### src/rtl/cpu_pkg.sv
// rtl/cpu_pkg.sv - shared opcodes, strobe bit map and microstep encodings
package cpu_pkg;

    localparam int CTRL_W = 12;

    // Bit positions inside o_ctrl_n; every strobe is active low.
    localparam int PC_READ   = 0;
    localparam int PC_WRITE  = 1;
    localparam int PC_INC    = 2;
    localparam int MAR_WRITE = 3;
    localparam int RAM_READ  = 4;
    localparam int IR_READ   = 5;
    localparam int IR_WRITE  = 6;
    localparam int A_READ    = 7;
    localparam int A_WRITE   = 8;
    localparam int B_WRITE   = 9;
    localparam int ALU_READ  = 10;
    localparam int OUT_WRITE = 11;

    localparam logic [3:0] OP_NOP = 4'h0;
    localparam logic [3:0] OP_LDA = 4'h1;
    localparam logic [3:0] OP_ADD = 4'h2;
    localparam logic [3:0] OP_JMP = 4'h4;
    localparam logic [3:0] OP_OUT = 4'h5;
    localparam logic [3:0] OP_HLT = 4'hF;

    typedef enum logic [2:0] {
        T0 = 3'd0,
        T1 = 3'd1,
        T2 = 3'd2,
        T3 = 3'd3,
        T4 = 3'd4
    } step_t;

    // All-ones word with a single strobe pulled low; AND several together.
    function automatic logic [CTRL_W-1:0] strobe_n(input int idx);
        return ~(CTRL_W'(1) << idx);
    endfunction

endpackage

### src/rtl/control_sequencer_if.sv
// rtl/control_sequencer_if.sv - advance/last/step handshake between decode and step counter
interface control_sequencer_if;
    import cpu_pkg::*;

    logic  advance;
    logic  last;
    step_t step;

    modport master (output advance, output last, input step);
    modport slave  (input advance, input last, output step);

endinterface

### src/rtl/step_counter.sv
// rtl/step_counter.sv - microstep register with last-step clear and enable hold
module step_counter
    import cpu_pkg::*;
(
    input  logic                i_clk,
    input  logic                i_reset_n,
    control_sequencer_if.slave  ctl
);

    step_t step_q;
    step_t step_nxt;

    always_ff @(posedge i_clk or negedge i_reset_n) begin
        if (!i_reset_n) begin
            step_q <= T0;
        end else begin
            step_q <= step_nxt;
        end
    end

    always_comb begin
        step_nxt = step_q;
        if (ctl.advance) begin
            if (ctl.last) begin
                step_nxt = T0;
            end else begin
                step_nxt = step_t'(step_q + 3'd1);
            end
        end
    end

    assign ctl.step = step_q;

endmodule

### src/rtl/control_sequencer.sv
// rtl/control_sequencer.sv - microcoded control sequencer; STEP_MODE_EN adds single-instruction stepping
module control_sequencer
    import cpu_pkg::*;
#(
    parameter int OPCODE_W = 4
) (
    input  logic                i_clk,
    input  logic                i_reset_n,
    input  logic                i_enable,
`ifdef STEP_MODE_EN
    input  logic                i_step,
`endif
    input  logic [OPCODE_W-1:0] i_opcode,
    output logic [CTRL_W-1:0]   o_ctrl_n,
    output logic [2:0]          o_step,
    output logic                o_halted
);

    control_sequencer_if ctl ();

    logic              halted;
    logic              run_ok;
    logic              active;
    logic              last;
    logic [CTRL_W-1:0] ctrl_n;

`ifdef STEP_MODE_EN
    logic step_q;
    logic armed;

    // armed covers exactly one instruction: set by an i_step rise while idle at T0,
    // cleared on the edge that ends the instruction's last step.
    always_ff @(posedge i_clk or negedge i_reset_n) begin
        if (!i_reset_n) begin
            step_q <= 1'b0;
            armed  <= 1'b0;
        end else begin
            step_q <= i_step;
            if (!armed && !halted && i_step && !step_q) begin
                armed <= 1'b1;
            end else if (active && last) begin
                armed <= 1'b0;
            end
        end
    end

    assign run_ok = armed;
`else
    assign run_ok = 1'b1;
`endif

    assign active      = i_reset_n && i_enable && !halted && run_ok;
    assign ctl.advance = active;
    assign ctl.last    = last;

    step_counter u_step_counter (
        .i_clk     (i_clk),
        .i_reset_n (i_reset_n),
        .ctl       (ctl)
    );

    always_ff @(posedge i_clk or negedge i_reset_n) begin
        if (!i_reset_n) begin
            halted <= 1'b0;
        end else if (active && ctl.step == T2 && i_opcode == OPCODE_W'(OP_HLT)) begin
            halted <= 1'b1;
        end
    end

    // Opcode is only consulted from T2 on; fetch never looks at it.
    always_comb begin
        ctrl_n = '1;
        last   = 1'b0;
        case (ctl.step)
            T0: ctrl_n = strobe_n(PC_READ) & strobe_n(MAR_WRITE);
            T1: ctrl_n = strobe_n(RAM_READ) & strobe_n(IR_WRITE) & strobe_n(PC_INC);
            T2: begin
                case (i_opcode)
                    OPCODE_W'(OP_LDA),
                    OPCODE_W'(OP_ADD): ctrl_n = strobe_n(IR_READ) & strobe_n(MAR_WRITE);
                    OPCODE_W'(OP_JMP): begin
                        ctrl_n = strobe_n(IR_READ) & strobe_n(PC_WRITE);
                        last   = 1'b1;
                    end
                    OPCODE_W'(OP_OUT): begin
                        ctrl_n = strobe_n(A_READ) & strobe_n(OUT_WRITE);
                        last   = 1'b1;
                    end
                    OPCODE_W'(OP_NOP),
                    OPCODE_W'(OP_HLT): last = 1'b1;
                    default:           last = 1'b1;
                endcase
            end
            T3: begin
                case (i_opcode)
                    OPCODE_W'(OP_LDA): begin
                        ctrl_n = strobe_n(RAM_READ) & strobe_n(A_WRITE);
                        last   = 1'b1;
                    end
                    OPCODE_W'(OP_ADD): ctrl_n = strobe_n(RAM_READ) & strobe_n(B_WRITE);
                    default:           last = 1'b1;
                endcase
            end
            T4: begin
                if (i_opcode == OPCODE_W'(OP_ADD)) begin
                    ctrl_n = strobe_n(ALU_READ) & strobe_n(A_WRITE);
                end
                last = 1'b1;
            end
            default: last = 1'b1;
        endcase
    end

    assign o_ctrl_n = active ? ctrl_n : '1;
    assign o_step   = ctl.step;
    assign o_halted = halted;

endmodule
### config.mk
export PLATFORM = asap7
export DESIGN_NAME = control_sequencer
export DESIGN_NICKNAME = d
export VERILOG_FILES = /design/src/rtl/cpu_pkg.sv /design/src/rtl/control_sequencer_if.sv /design/src/rtl/step_counter.sv /design/src/rtl/control_sequencer.sv
export SDC_FILE = /design/constraint.sdc
export NUM_CORES = 1
export LEC_CHECK = 0
export BUFFER_PORTS_ARGS = -buffer_cell BUFx4_ASAP7_75t_R
export CAP_MARGIN = 30
export CORE_AREA = 1 1 5.1 5.3
export CORNER = BC
export CTS_CLUSTER_SIZE = 25
export DETAILED_ROUTE_END_ITERATION = 6
export DIE_AREA = 0 0 6.1 6.3
export GPL_TIMING_DRIVEN = 1
export PLACE_DENSITY = 0.75
export SYNTH_ARGS = -nofsm -noshare
export SYNTH_HDL_FRONTEND = slang
export SYNTH_SLANG_ARGS = --single-unit
### constraint.sdc
# times in ps, capacitances in fF
create_clock -name i_clk -period 152 [get_ports i_clk]
set_input_delay 7.6 -clock i_clk [delete_from_list [all_inputs] [get_ports i_clk]]
set_output_delay 7.6 -clock i_clk [all_outputs]
set_load 2 [all_outputs]
==> impl_results.md, run 1 <==
- Type of the tightest min-delay check: primary input to asynchronous set/reset pin
- Max-capacitance violation count: 0
- Ratio of final minimum period to clock period: 119%
- H-tree levels: 1
- Element type at the critical path end: primary output
- Ys async rst share: 100%
- Sequential area share after synthesis: 23.2%
- Count leader, synth: INVx1
- Sequential Power Share: 30.8%
- Peak Freq: ~5.5 GHz
- Initial DRC count: 0
- Top cells by count, synth: 8 x INVx1, 6 x OR3x1, 4 x DFFASRHQNx1, 4 x OR5x1
- Drc violations: 0
- Switch share: a little under a third
- Crit path DAT: about 170 ps
- Kind of critical path: register to primary output
- Clk root buf: BUFx2
- Final slew viol count: 0
- Share of layout cells above drive strength 1: 59.6%
- Final global-route overflow total: 0
- Power share of the clock group: about 45%
- Synth cell types: 29
- Post-synth top flop: DFFASRHQNx1
- TritonCTS sink count: 4
- Top post-synthesis cells by area: DFFASRHQNx1 23%, OR3x1 8.0%, OR5x1 7.1%
- Core Rows: 15
- CTS tree: built
- Final hold slack: 8.24 ps
- GRT Util Overall: a little over 6%
- Int Pwr: between 0.00006 and 0.00007 W
- Clock Latency Late Sink: 25 ps
- Slew @ Worst Pin: just under 50 ps
- Logic pwr share: between 20% and 30%
- Syn Area/Cell: ~0.12 sq um
- Worst slew margin: 84.9%
- Post-route ant nets: 0
- CTS clk-pin slew, worst paths: just under 7 ps
- Wire length per cell: around 1.4 um
- Main combinational cell family by area after synthesis: simple AND/OR/NAND/NOR gates
- VDD IR-drop max: 0.00289 V
- Area grow syn2layout: 80.6%
- Synthesized flop and latch total: 4
- Fin. Hold Viols: 0
- Mapped Cells: between 50 and 60
- Pre-antenna DRT Iters: 1
- Post-DP HPWL: 129 um
- Worst Setup Start Kind: register
- Number of buffers added on ports: 22
- Net Switching: about 0.000027 W
- Diodes inserted: 0
- RSZ-0062 raised after global routing: true
- Failing checks: setup timing
- Vias per cell: about 5.6
- Cells along the critical path: INVx6 -> OR5x1 -> OR4x2 -> BUFx4f
- Synth top area share: approximately 23%
- Simple-Gate Fraction of Synth Area: a little over two fifths
- Die footprint: just under 40 sq um
- Cell area after synthesis: between 6 and 7 sq um
- Core Area: about 16 sq um
- DP Area: 10.0 sq um
- Die Y-Extent: 6.30 um
- # setup viols final: 13
- Req. time, crit path: approximately 140 ps
- Slowest-stage cell, CP: DFFASRHQNx1
- Crit-path max FO: 3
- Final wirelength: 174 um
- Final cell area excluding filler cells: about 12 sq um
- XOR/XNOR share of the synthesized area: roughly 2.5%
- Synth warn: 1
- Num CTS Buffers: 3
- Sum Neg Setup Slack: -252 ps
- Pleak: 10.6 nW
- PwrDens: about 7700 nW/um^2
- Die X-Extent: between 6 and 7 um
- Initial core utilization: roughly two fifths
- Via count: a little under 700
- Global-route wire length before repair: around 300 um
- Largest area contributor in the netlist: DFFASRHQNx1
- RePlAce Congestion: about 0.5
- I/O Pins: 23
- Max incr delay on CP: 53 ps
- Clock buffer depth: 2
- Worst clock skew: between 0.8 and 0.9 ps
- Period minus WS final: 181 ps
- Largest net degree at the start of global routing: 8
- Vias in the first global route: 699
- Post-synthesis adder-cell area fraction: 0%
- Min setup slack post-route: -29.1 ps
- Compound-Gate Fraction of Synth Area: ~14%
- Status: finished, violations left
- Layout net count: around 100
## worst max-delay path: cells and delay by family (launching register included)
family / cells / cell delay, ps
buf+inv: 2 / 23
flops: 1 / 53
simple gates: 2 / 72
## registers in the layout, summed over array words and instances (netlist names)
register / flops
u_step_counter.ctl.step: 3
o_halted: 1
## cell usage in the layout (no fill, tap or decap), types with 2 or more instances in the layout
master and n:
BUFx4 11, BUFx3 11, BUFx4f 9, INVx1 7, OR3x1 6, BUFx2 5, BUFx6f 5, OR5x1 4
DFFASRHQNx1 4, TIEHIx1 4, AO21x1 3, NAND3x2 2, NAND2x2 2
## cell families (layout without fill, tap and decap cells)
group / after synthesis / in the layout
AOI/OAI and AO/OA: 8 / 8
xor gates and xnor gates: 1 / 1
buffers and inverters: 15 / 51
DFF: 4 / 4
other: 1 / 4
and+or+nand+nor: 26 / 26
## layout make-up
cell class                 count  area (sq um)
fill                          84          4.61
multi-input combinational     35          4.45
timing repair buffer          38          4.01
sequential                     4          1.52
tap                           30         0.875
inverter                      10         0.554
clock buffer                   3         0.219
tie                            4         0.175
## layer usage
metal	GRT usage [%]	wire, um	share of wire, %	vias up
M2	12.5	61	35	356
M6	0	0	0	0
M4	2.18	20	11	14
M5	2.83	7	4.0	0
M1	-	-	-	267
M7	0	0	0	-
M3	12.0	84	48	54
## power groups by stage
| stage | clock network [W] | registers (W) | logic (W) |
|---|---|---|---|
| floorplan | 0 | 0.0000283 | 0.00000833 |
| global placement | 0 | 0.0000283 | 0.0000187 |
| detailed placement | 0 | 0.0000283 | 0.0000188 |
| CTS | 0.0000408 | 0.0000279 | 0.0000214 |
| global route | 0.0000433 | 0.0000279 | 0.0000230 |
| finish | 0.0000407 | 0.0000279 | 0.0000220 |
## through the flow
step / util (%) / cells / setup WS, ps / total power [W]
after floorplan: - / 58 / -11.7 / 0.0000366
after global placement: 61.1 / 113 / -10.7 / 0.0000470
after detailed placement: 61.1 / 113 / -11.8 / 0.0000471
after CTS: 70.6 / 124 / -29.0 / 0.0000901
after global routing: 71.9 / 124 / -32.4 / 0.0000942
final: 71.9 / 124 / -29.1 / 0.0000905
## final timing paths
path,from,to,slack (ps),depth (start not counted)
worst max-delay path,u_step_counter.ctl.step[0],o_ctrl_n[7],-29,4
worst min-delay path,i_reset_n,o_halted,8,3
worst max register to register,o_halted,u_step_counter.ctl.step[0],-3,5
worst min register to register,u_step_counter.ctl.step[2],u_step_counter.ctl.step[2],63,2
max in group asynchronous,i_reset_n,u_step_counter.ctl.step[0],131,3
min in group i_clk,i_opcode[3],o_halted,19,4
## repair_timing
item                                    in CTS  in global routing
setup buffers                                6                  1
pin swaps                                   14                  4
endpoints found under the hold margin        4                  0
resized for setup                           20                  5
endpoints found under the setup margin      12                 13
hold buffers                                 2                  0
No activity file was read; power rests on OpenSTA's default activity.
==> inputs of run 2 (changes only) <==
Settings changed: SKIP_CTS_REPAIR_TIMING set to 1.
==> run 2 against run 1 <==
- the flow still finishes with violations (setup timing)
- sequential share of layout area grew 0.74 points
- sequential cell count unchanged
- register-to-register slack better by 8 ps
- clock skew up 0.22 ps
- critical path type unchanged
- largest cell class unchanged
==> impl_results.md, run 2 (synthesis results as in run 1) <==
- Status: finished, violations left
- Failing checks: setup timing
- Fin. Hold Viols: 0 (unchanged)
- Diodes inserted: 0 (unchanged)
- CTS tree: built
- GRT Util Overall: 5.45% (-0.62 points)
- RePlAce Congestion: 0.491 (unchanged)
- Filler Cells Inserted: 95 (+13%)
- Worst clock skew: 1.04 ps (+0.217 ps)
- Pre-antenna DRT Iters: 1 (unchanged)
- Largest net degree at the start of global routing: 10 (+2)
- Share of layout cells above drive strength 1: 54.9% (-4.6 points)
- Final hold slack: 7.23 ps (-1.02 ps)
- Ratio of final minimum period to clock period: 121% (+1.4 points)
- Slew @ Worst Pin: 49.4 ps (+1.26 ps)
- Peak Freq: 5.46 GHz (-1.1%)
- Final Total Pwr: 0.0000905 W (about the same)
- Area of the multi-input gates: 4.11 sq um (-7.5%)
- Worst Setup Start Kind: register
- Wire length per cell: 1.41 um (+0.71%)
- Number of buffers added on ports: 22 (unchanged)
- Drc violations: 0 (unchanged)
- Clock Latency Late Sink: 25 ps (about the same)
- TritonCTS sink count: 4 (unchanged)
- Kind of critical path: register to primary output
- Die X-Extent: 6.10 um (unchanged)
- H-tree levels: 1 (unchanged)
- Final wirelength: 171 um (-1.7%)
- Initial DRC count: 0 (unchanged)
- M3 wire length: 83 um (-1.2%)
- Max reg flops: 3 (unchanged)
- Initial core utilization: 39.8% (unchanged)
- PwrDens: 8110 nW/um^2 (+5.7%)
- Area grow syn2layout: 70.8%
- I/O Pins: 23 (unchanged)
- Most common cell after layout, fill and taps aside: BUFx4
- Final slew viol count: 0 (unchanged)
- Max-capacitance violation count: 0 (unchanged)
- Num CTS Buffers: 3 (unchanged)
- VDD IR-drop max: 0.00313 V (+8.3%)
- Reg2reg setup slack: 4 ps (+8 ps)
- Clk root buf: BUFx2
- Core Rows: 15 (unchanged)
- Crit-path max FO: 3 (unchanged)
- Crit path DAT: 176 ps (+2 ps)
- Clock buffer depth: 2 (unchanged)
- Via count: 663 (-4.1%)
- Req. time, crit path: 144 ps (about the same)
- Layout net count: 100 (-2.9%)
- Worst slew margin: 84.5% (-0.39 points)
- # setup viols final: 12 (-1)
- Vias per cell: 5.48 (-1.7%)
- R2R Path Start: u_step_counter.ctl.step[0]
- Die Y-Extent: 6.30 um (unchanged)
- Wl on M2: 61 um (unchanged)
- Final global-route overflow total: 0 (unchanged)
- RSZ-0062 raised after global routing: true
- Reg2Reg Capture Point: o_halted
- Min setup slack post-route: -31.2 ps (-2.06 ps)
- FF-to-FF path depth: 5 (unchanged)
- Util after Layout: 68.0% (-3.9 points)
- Die footprint: 38.4 sq um (unchanged)
- Routed wl M4: 19 um (-5.0%)
- Post-route ant nets: 0 (unchanged)
- Core Area: 16.4 sq um (unchanged)
- Post-placement cell count: 113 (unchanged)
- Setup crit end: o_ctrl_n[7]
- Post-DP HPWL: 129 um (unchanged)
- Register Area: 1.52 sq um (unchanged)
- Pleak: 10.0 nW (-5.1%)
- Period minus WS final: 183 ps (+2.06 ps)
- Vias in the first global route: 642 (-8.2%)
- Leading cell types in the layout, fill and taps excluded: 15 x BUFx4, 8 x INVx1, 7 x BUFx3
- CTS clk-pin slew, worst paths: 7 ps (about the same)
- Type of the tightest min-delay check: primary input to asynchronous set/reset pin
- Fin cells: 121 (-2.4%)
- Global-route wire length before repair: 271 um (-9.7%)
- Element type at the critical path end: primary output
- Crit path from: u_step_counter.ctl.step[0]
-- run 2: through the flow --
step,setup TNS (ps),setup WS [ps],cell area (sq um)
2_1_floorplan,-13.3,-11.7,6.68
3_3_place_gp,-31.0,-10.7,10.0
3_5_place_dp,-36.5,-11.8,10.0
4_1_cts,-355,-39.2,10.2
5_1_grt,-319,-33.7,11.2
6_report,-283,-31.2,11.2
-- run 2: power by group --
part           switching [W]   total, W  internal, W
registers                  0  0.0000279    0.0000279
logic              0.0000121  0.0000213   0.00000925
clock network      0.0000153  0.0000412    0.0000259
total              0.0000274  0.0000905    0.0000631
-- run 2: worst min-delay path by stage --
stage | start | end | slack [ps] | cells after the start
6_report | i_reset_n | u_step_counter.ctl.step[2] | 7 | 3
5_1_grt | i_reset_n | o_halted | 8 | 3
4_1_cts | i_reset_n | o_halted | -18 | 1
3_5_place_dp | i_reset_n | o_halted | 10 | 1
3_3_place_gp | i_reset_n | o_halted | 10 | 1
2_1_floorplan | i_reset_n | o_halted | -9 | 0
-- run 2: metal layers --
layer	up-vias	global-route usage, %	part of all wire, %
M1	261	-	-
M2	344	11.7	36
M3	44	10.3	49
M4	14	2.29	11
M5	0	2.50	4.1
M6	0	0	0
M7	-	0	0
-- run 2: area by class of cell --
cell class	count	area share, %
inverters	10	4.84
flip-flops and latches	4	13.6
well taps	30	7.84
clock buffers	3	1.96
multi-input cells	35	36.9
tie cells	4	1.57
repair buffers	35	33.3
-- run 2: critical path: stages (launching register included) --
cell and delay [ps]:
DFFASRHQNx1 55, INVx6 8, OR5x1 37, OR4x2 34, BUFx4f 15
==> inputs of run 3 (changes only) <==
Settings changed: SYNTH_HIERARCHICAL set to 1, SYNTH_MINIMUM_KEEP_SIZE set to 0.
==> run 3 against run 2 <==
- first-iteration DRC count up 13
- largest cell class is now buffers
- the flow still finishes with violations (setup timing)
- count of clock-buffer cells in the layout unchanged
- sequential share of layout area down 1.0 points
- global-route usage down 0.25 points
==> impl_results.md, run 3 <==
- Wire length per cell: 1.17 um (-17%)
- Max-capacitance violation count: 0 (unchanged)
- CTS clk-pin slew, worst paths: 7 ps (about the same)
- Ratio of final minimum period to clock period: 125% (+4.3 points)
- Post-DP HPWL: 136 um (+5.7%)
- PwrDens: 7490 nW/um^2 (-7.6%)
- # setup viols final: 14 (+2)
- Number of buffers added on ports: 22 (unchanged)
- Via count: 677 (+2.1%)
- XOR/XNOR share of the synthesized area: 4.86% (+2.4 points)
- Die X-Extent: 6.10 um (unchanged)
- Largest net degree at the start of global routing: 9 (-1)
- Reg2reg setup slack: -12 ps (-16 ps)
- I/O Pins: 23 (unchanged)
- Kind of critical path: register to primary output
- Leading cell types in the layout, fill and taps excluded: 16 x BUFx3, 10 x BUFx4, 8 x BUFx6f
- Status: finished, violations left
- Crit path DAT: 182 ps (+7 ps)
- Main combinational cell family by area after synthesis: simple AND/OR/NAND/NOR gates
- Post-synthesis adder-cell area fraction: 0% (unchanged)
- Layout net count: 114 (+14%)
- Post-route ant nets: 0 (unchanged)
- Slew @ Worst Pin: 32.5 ps (-17.0 ps)
- Initial DRC count: 13 (+13)
- Area of the multi-input gates: 4.18 sq um (+1.8%)
- Die Y-Extent: 6.30 um (unchanged)
- Share of layout cells above drive strength 1: 61.9% (+7.0 points)
- Pre-antenna DRT Iters: 2 (+1)
- Sequential area share after synthesis: 23.0% (-0.26 points)
- Pleak: 11.2 nW (+12%)
- Initial core utilization: 40.3% (+0.45 points)
- H-tree levels: 1 (unchanged)
- TritonCTS sink count: 4 (unchanged)
- Synth top area share: 23.0% (-0.26 points)
- Period minus WS final: 190 ps (+6.53 ps)
- Worst Setup Start Kind: register
- Top post-synthesis cells by area: DFFASRHQNx1 23%, AO21x1 9.3%, OR4x1 9.3%
- Register Area: 1.52 sq um (unchanged)
- Synthesized flop and latch total: 4 (unchanged)
- Final global-route overflow total: 0 (unchanged)
- Most common cell after layout, fill and taps aside: BUFx3
- Peak Freq: 5.27 GHz (-3.4%)
- RSZ-0062 raised after global routing: true
- Crit path from: u_step_counter/ctl.step[1]
- Core Area: 16.4 sq um (unchanged)
- Vias per cell: 5.01 (-8.5%)
- Failing checks: setup timing
- Clock buffer depth: 2 (unchanged)
- Count leader, synth: INVx1
- Syn Area/Cell: 0.108 sq um (-8.8%)
- Largest area contributor in the netlist: DFFASRHQNx1
- VDD IR-drop max: 0.000887 V (-72%)
- Final slew viol count: 0 (unchanged)
- Element type at the critical path end: primary output
- Die footprint: 38.4 sq um (unchanged)
- Vias in the first global route: 679 (+5.8%)
- Worst slew margin: 89.9% (+5.3 points)
- Post-synth top flop: DFFASRHQNx1
- Max reg flops: 3 (unchanged)
- Setup crit end: o_ctrl_n[11]
- FF-to-FF path depth: 7 (+2)
- Core Rows: 15 (unchanged)
- Simple-Gate Fraction of Synth Area: 44.4% (+1.1 points)
- Type of the tightest min-delay check: primary input to asynchronous set/reset pin
- Filler Cells Inserted: 99 (+4.2%)
- Reg2Reg Capture Point: u_step_counter/ctl.step[1]
- Diodes inserted: 0 (unchanged)
- Synth warn: 33 (+32)
- GRT Util Overall: 5.20% (-0.25 points)
- Fin. Hold Viols: 0 (unchanged)
- Dpl ws: -15.0 ps (-3.17 ps)
- RePlAce Congestion: 0.482 (-1.9%)
- CTS tree: built
- Top cells by count, synth: 12 x INVx1, 7 x AO21x1, 6 x OR4x1, 4 x DFFASRHQNx1, 4 x OR3x1
- Mapped Cells: 61 (+11%)
- Cell area after synthesis: 6.61 sq um (+1.1%)
- Synth cell types: 23 (-21%)
- Sum Neg Setup Slack: -330 ps (-46.9 ps)
- Min setup slack post-route: -37.7 ps (-6.53 ps)
- Ys async rst share: 100% (unchanged)
- Compound-Gate Fraction of Synth Area: 14.1% (+0.066 points)
- Drc violations: 0 (unchanged)
- Clock Latency Late Sink: 25 ps (about the same)
- Final wirelength: 158 um (-7.6%)
- Area grow syn2layout: 82.8%
- Global-route wire length before repair: 260 um (-4.1%)
- Num CTS Buffers: 3 (unchanged)
- Worst clock skew: 0.902 ps (-0.134 ps)
- Req. time, crit path: 144 ps (about the same)
- Crit-path max FO: 3 (unchanged)
- Clk root buf: BUFx2
- R2R Path Start: u_step_counter/ctl.step[1]
run 3: layout make-up:
| type | instances | share of cell area (%) |
|---|---|---|
| clock buffers | 3 | 1.81 |
| inverters | 14 | 6.16 |
| multi-input cells | 39 | 34.7 |
| flip-flops and latches | 4 | 12.6 |
| well taps | 30 | 7.25 |
| tie cells | 4 | 1.45 |
| repair buffers | 41 | 36.1 |
run 3: kinds of logic (layout without fill, tap and decap cells):
family / Yosys count / count (layout)
AOI/OAI and AO/OA: 10 / 10
buffers and inverters: 16 / 58
DFF: 4 / 4
xor gates and xnor gates: 2 / 2
and+or+nand+nor: 27 / 27
other: 2 / 4
run 3: per-layer routing:
| metal | share of wire [%] | wire length [um] | vias up | GRT usage, % |
|---|---|---|---|---|
| M3 | 49 | 77 | 42 | 10.9 |
| M4 | 13 | 20 | 16 | 2.06 |
| M7 | 0 | 0 | - | 0 |
| M5 | 6.3 | 10 | 0 | 3.16 |
| M6 | 0 | 0 | 0 | 0 |
| M2 | 31 | 49 | 330 | 9.16 |
| M1 | - | - | 289 | - |
run 3: critical path: stages (launching register included):
cell and delay, ps:
DFFASRHQNx1 44, INVx2 10, INVx2 6, OR4x1 28, OR2x2 20, OR3x4 34, BUFx6f 14
run 3: power by group:
part	internal (W)	switching [W]	leakage (nW)	total, W
Clock	0.0000259	0.0000152	0.130	0.0000411
Sequential	0.0000247	0	0.428	0.0000247
Combinational	0.0000133	0.0000113	10.7	0.0000246
run 3: worst min-delay path by stage:
stage	start	endpoint	slack (ps)	cells past startpoint
final	i_reset_n	u_step_counter/ctl.step[0]	6	3
after CTS	i_reset_n	u_step_counter/ctl.step[0]	-6	2
after global placement	i_reset_n	u_step_counter/ctl.step[0]	21	2
after floorplan	i_reset_n	o_halted	-9	0
after detailed placement	i_reset_n	u_step_counter/ctl.step[0]	21	2
after global routing	i_reset_n	o_halted	6	3
run 3: metrics by stage:
stage                     hold slack (ps)  utilization [%]  cell area [sq um]  power (W)  std cells
final                                5.62             73.6               12.1  0.0000905        135
after global routing                 6.00             73.6               12.1  0.0000931        135
after CTS                           -5.90             69.2               11.3  0.0000898        132
after detailed placement             20.7             67.8               11.1  0.0000490        129
after global placement               20.8             67.8               11.1  0.0000489        129
after floorplan                     -9.30                -               6.84  0.0000339         63
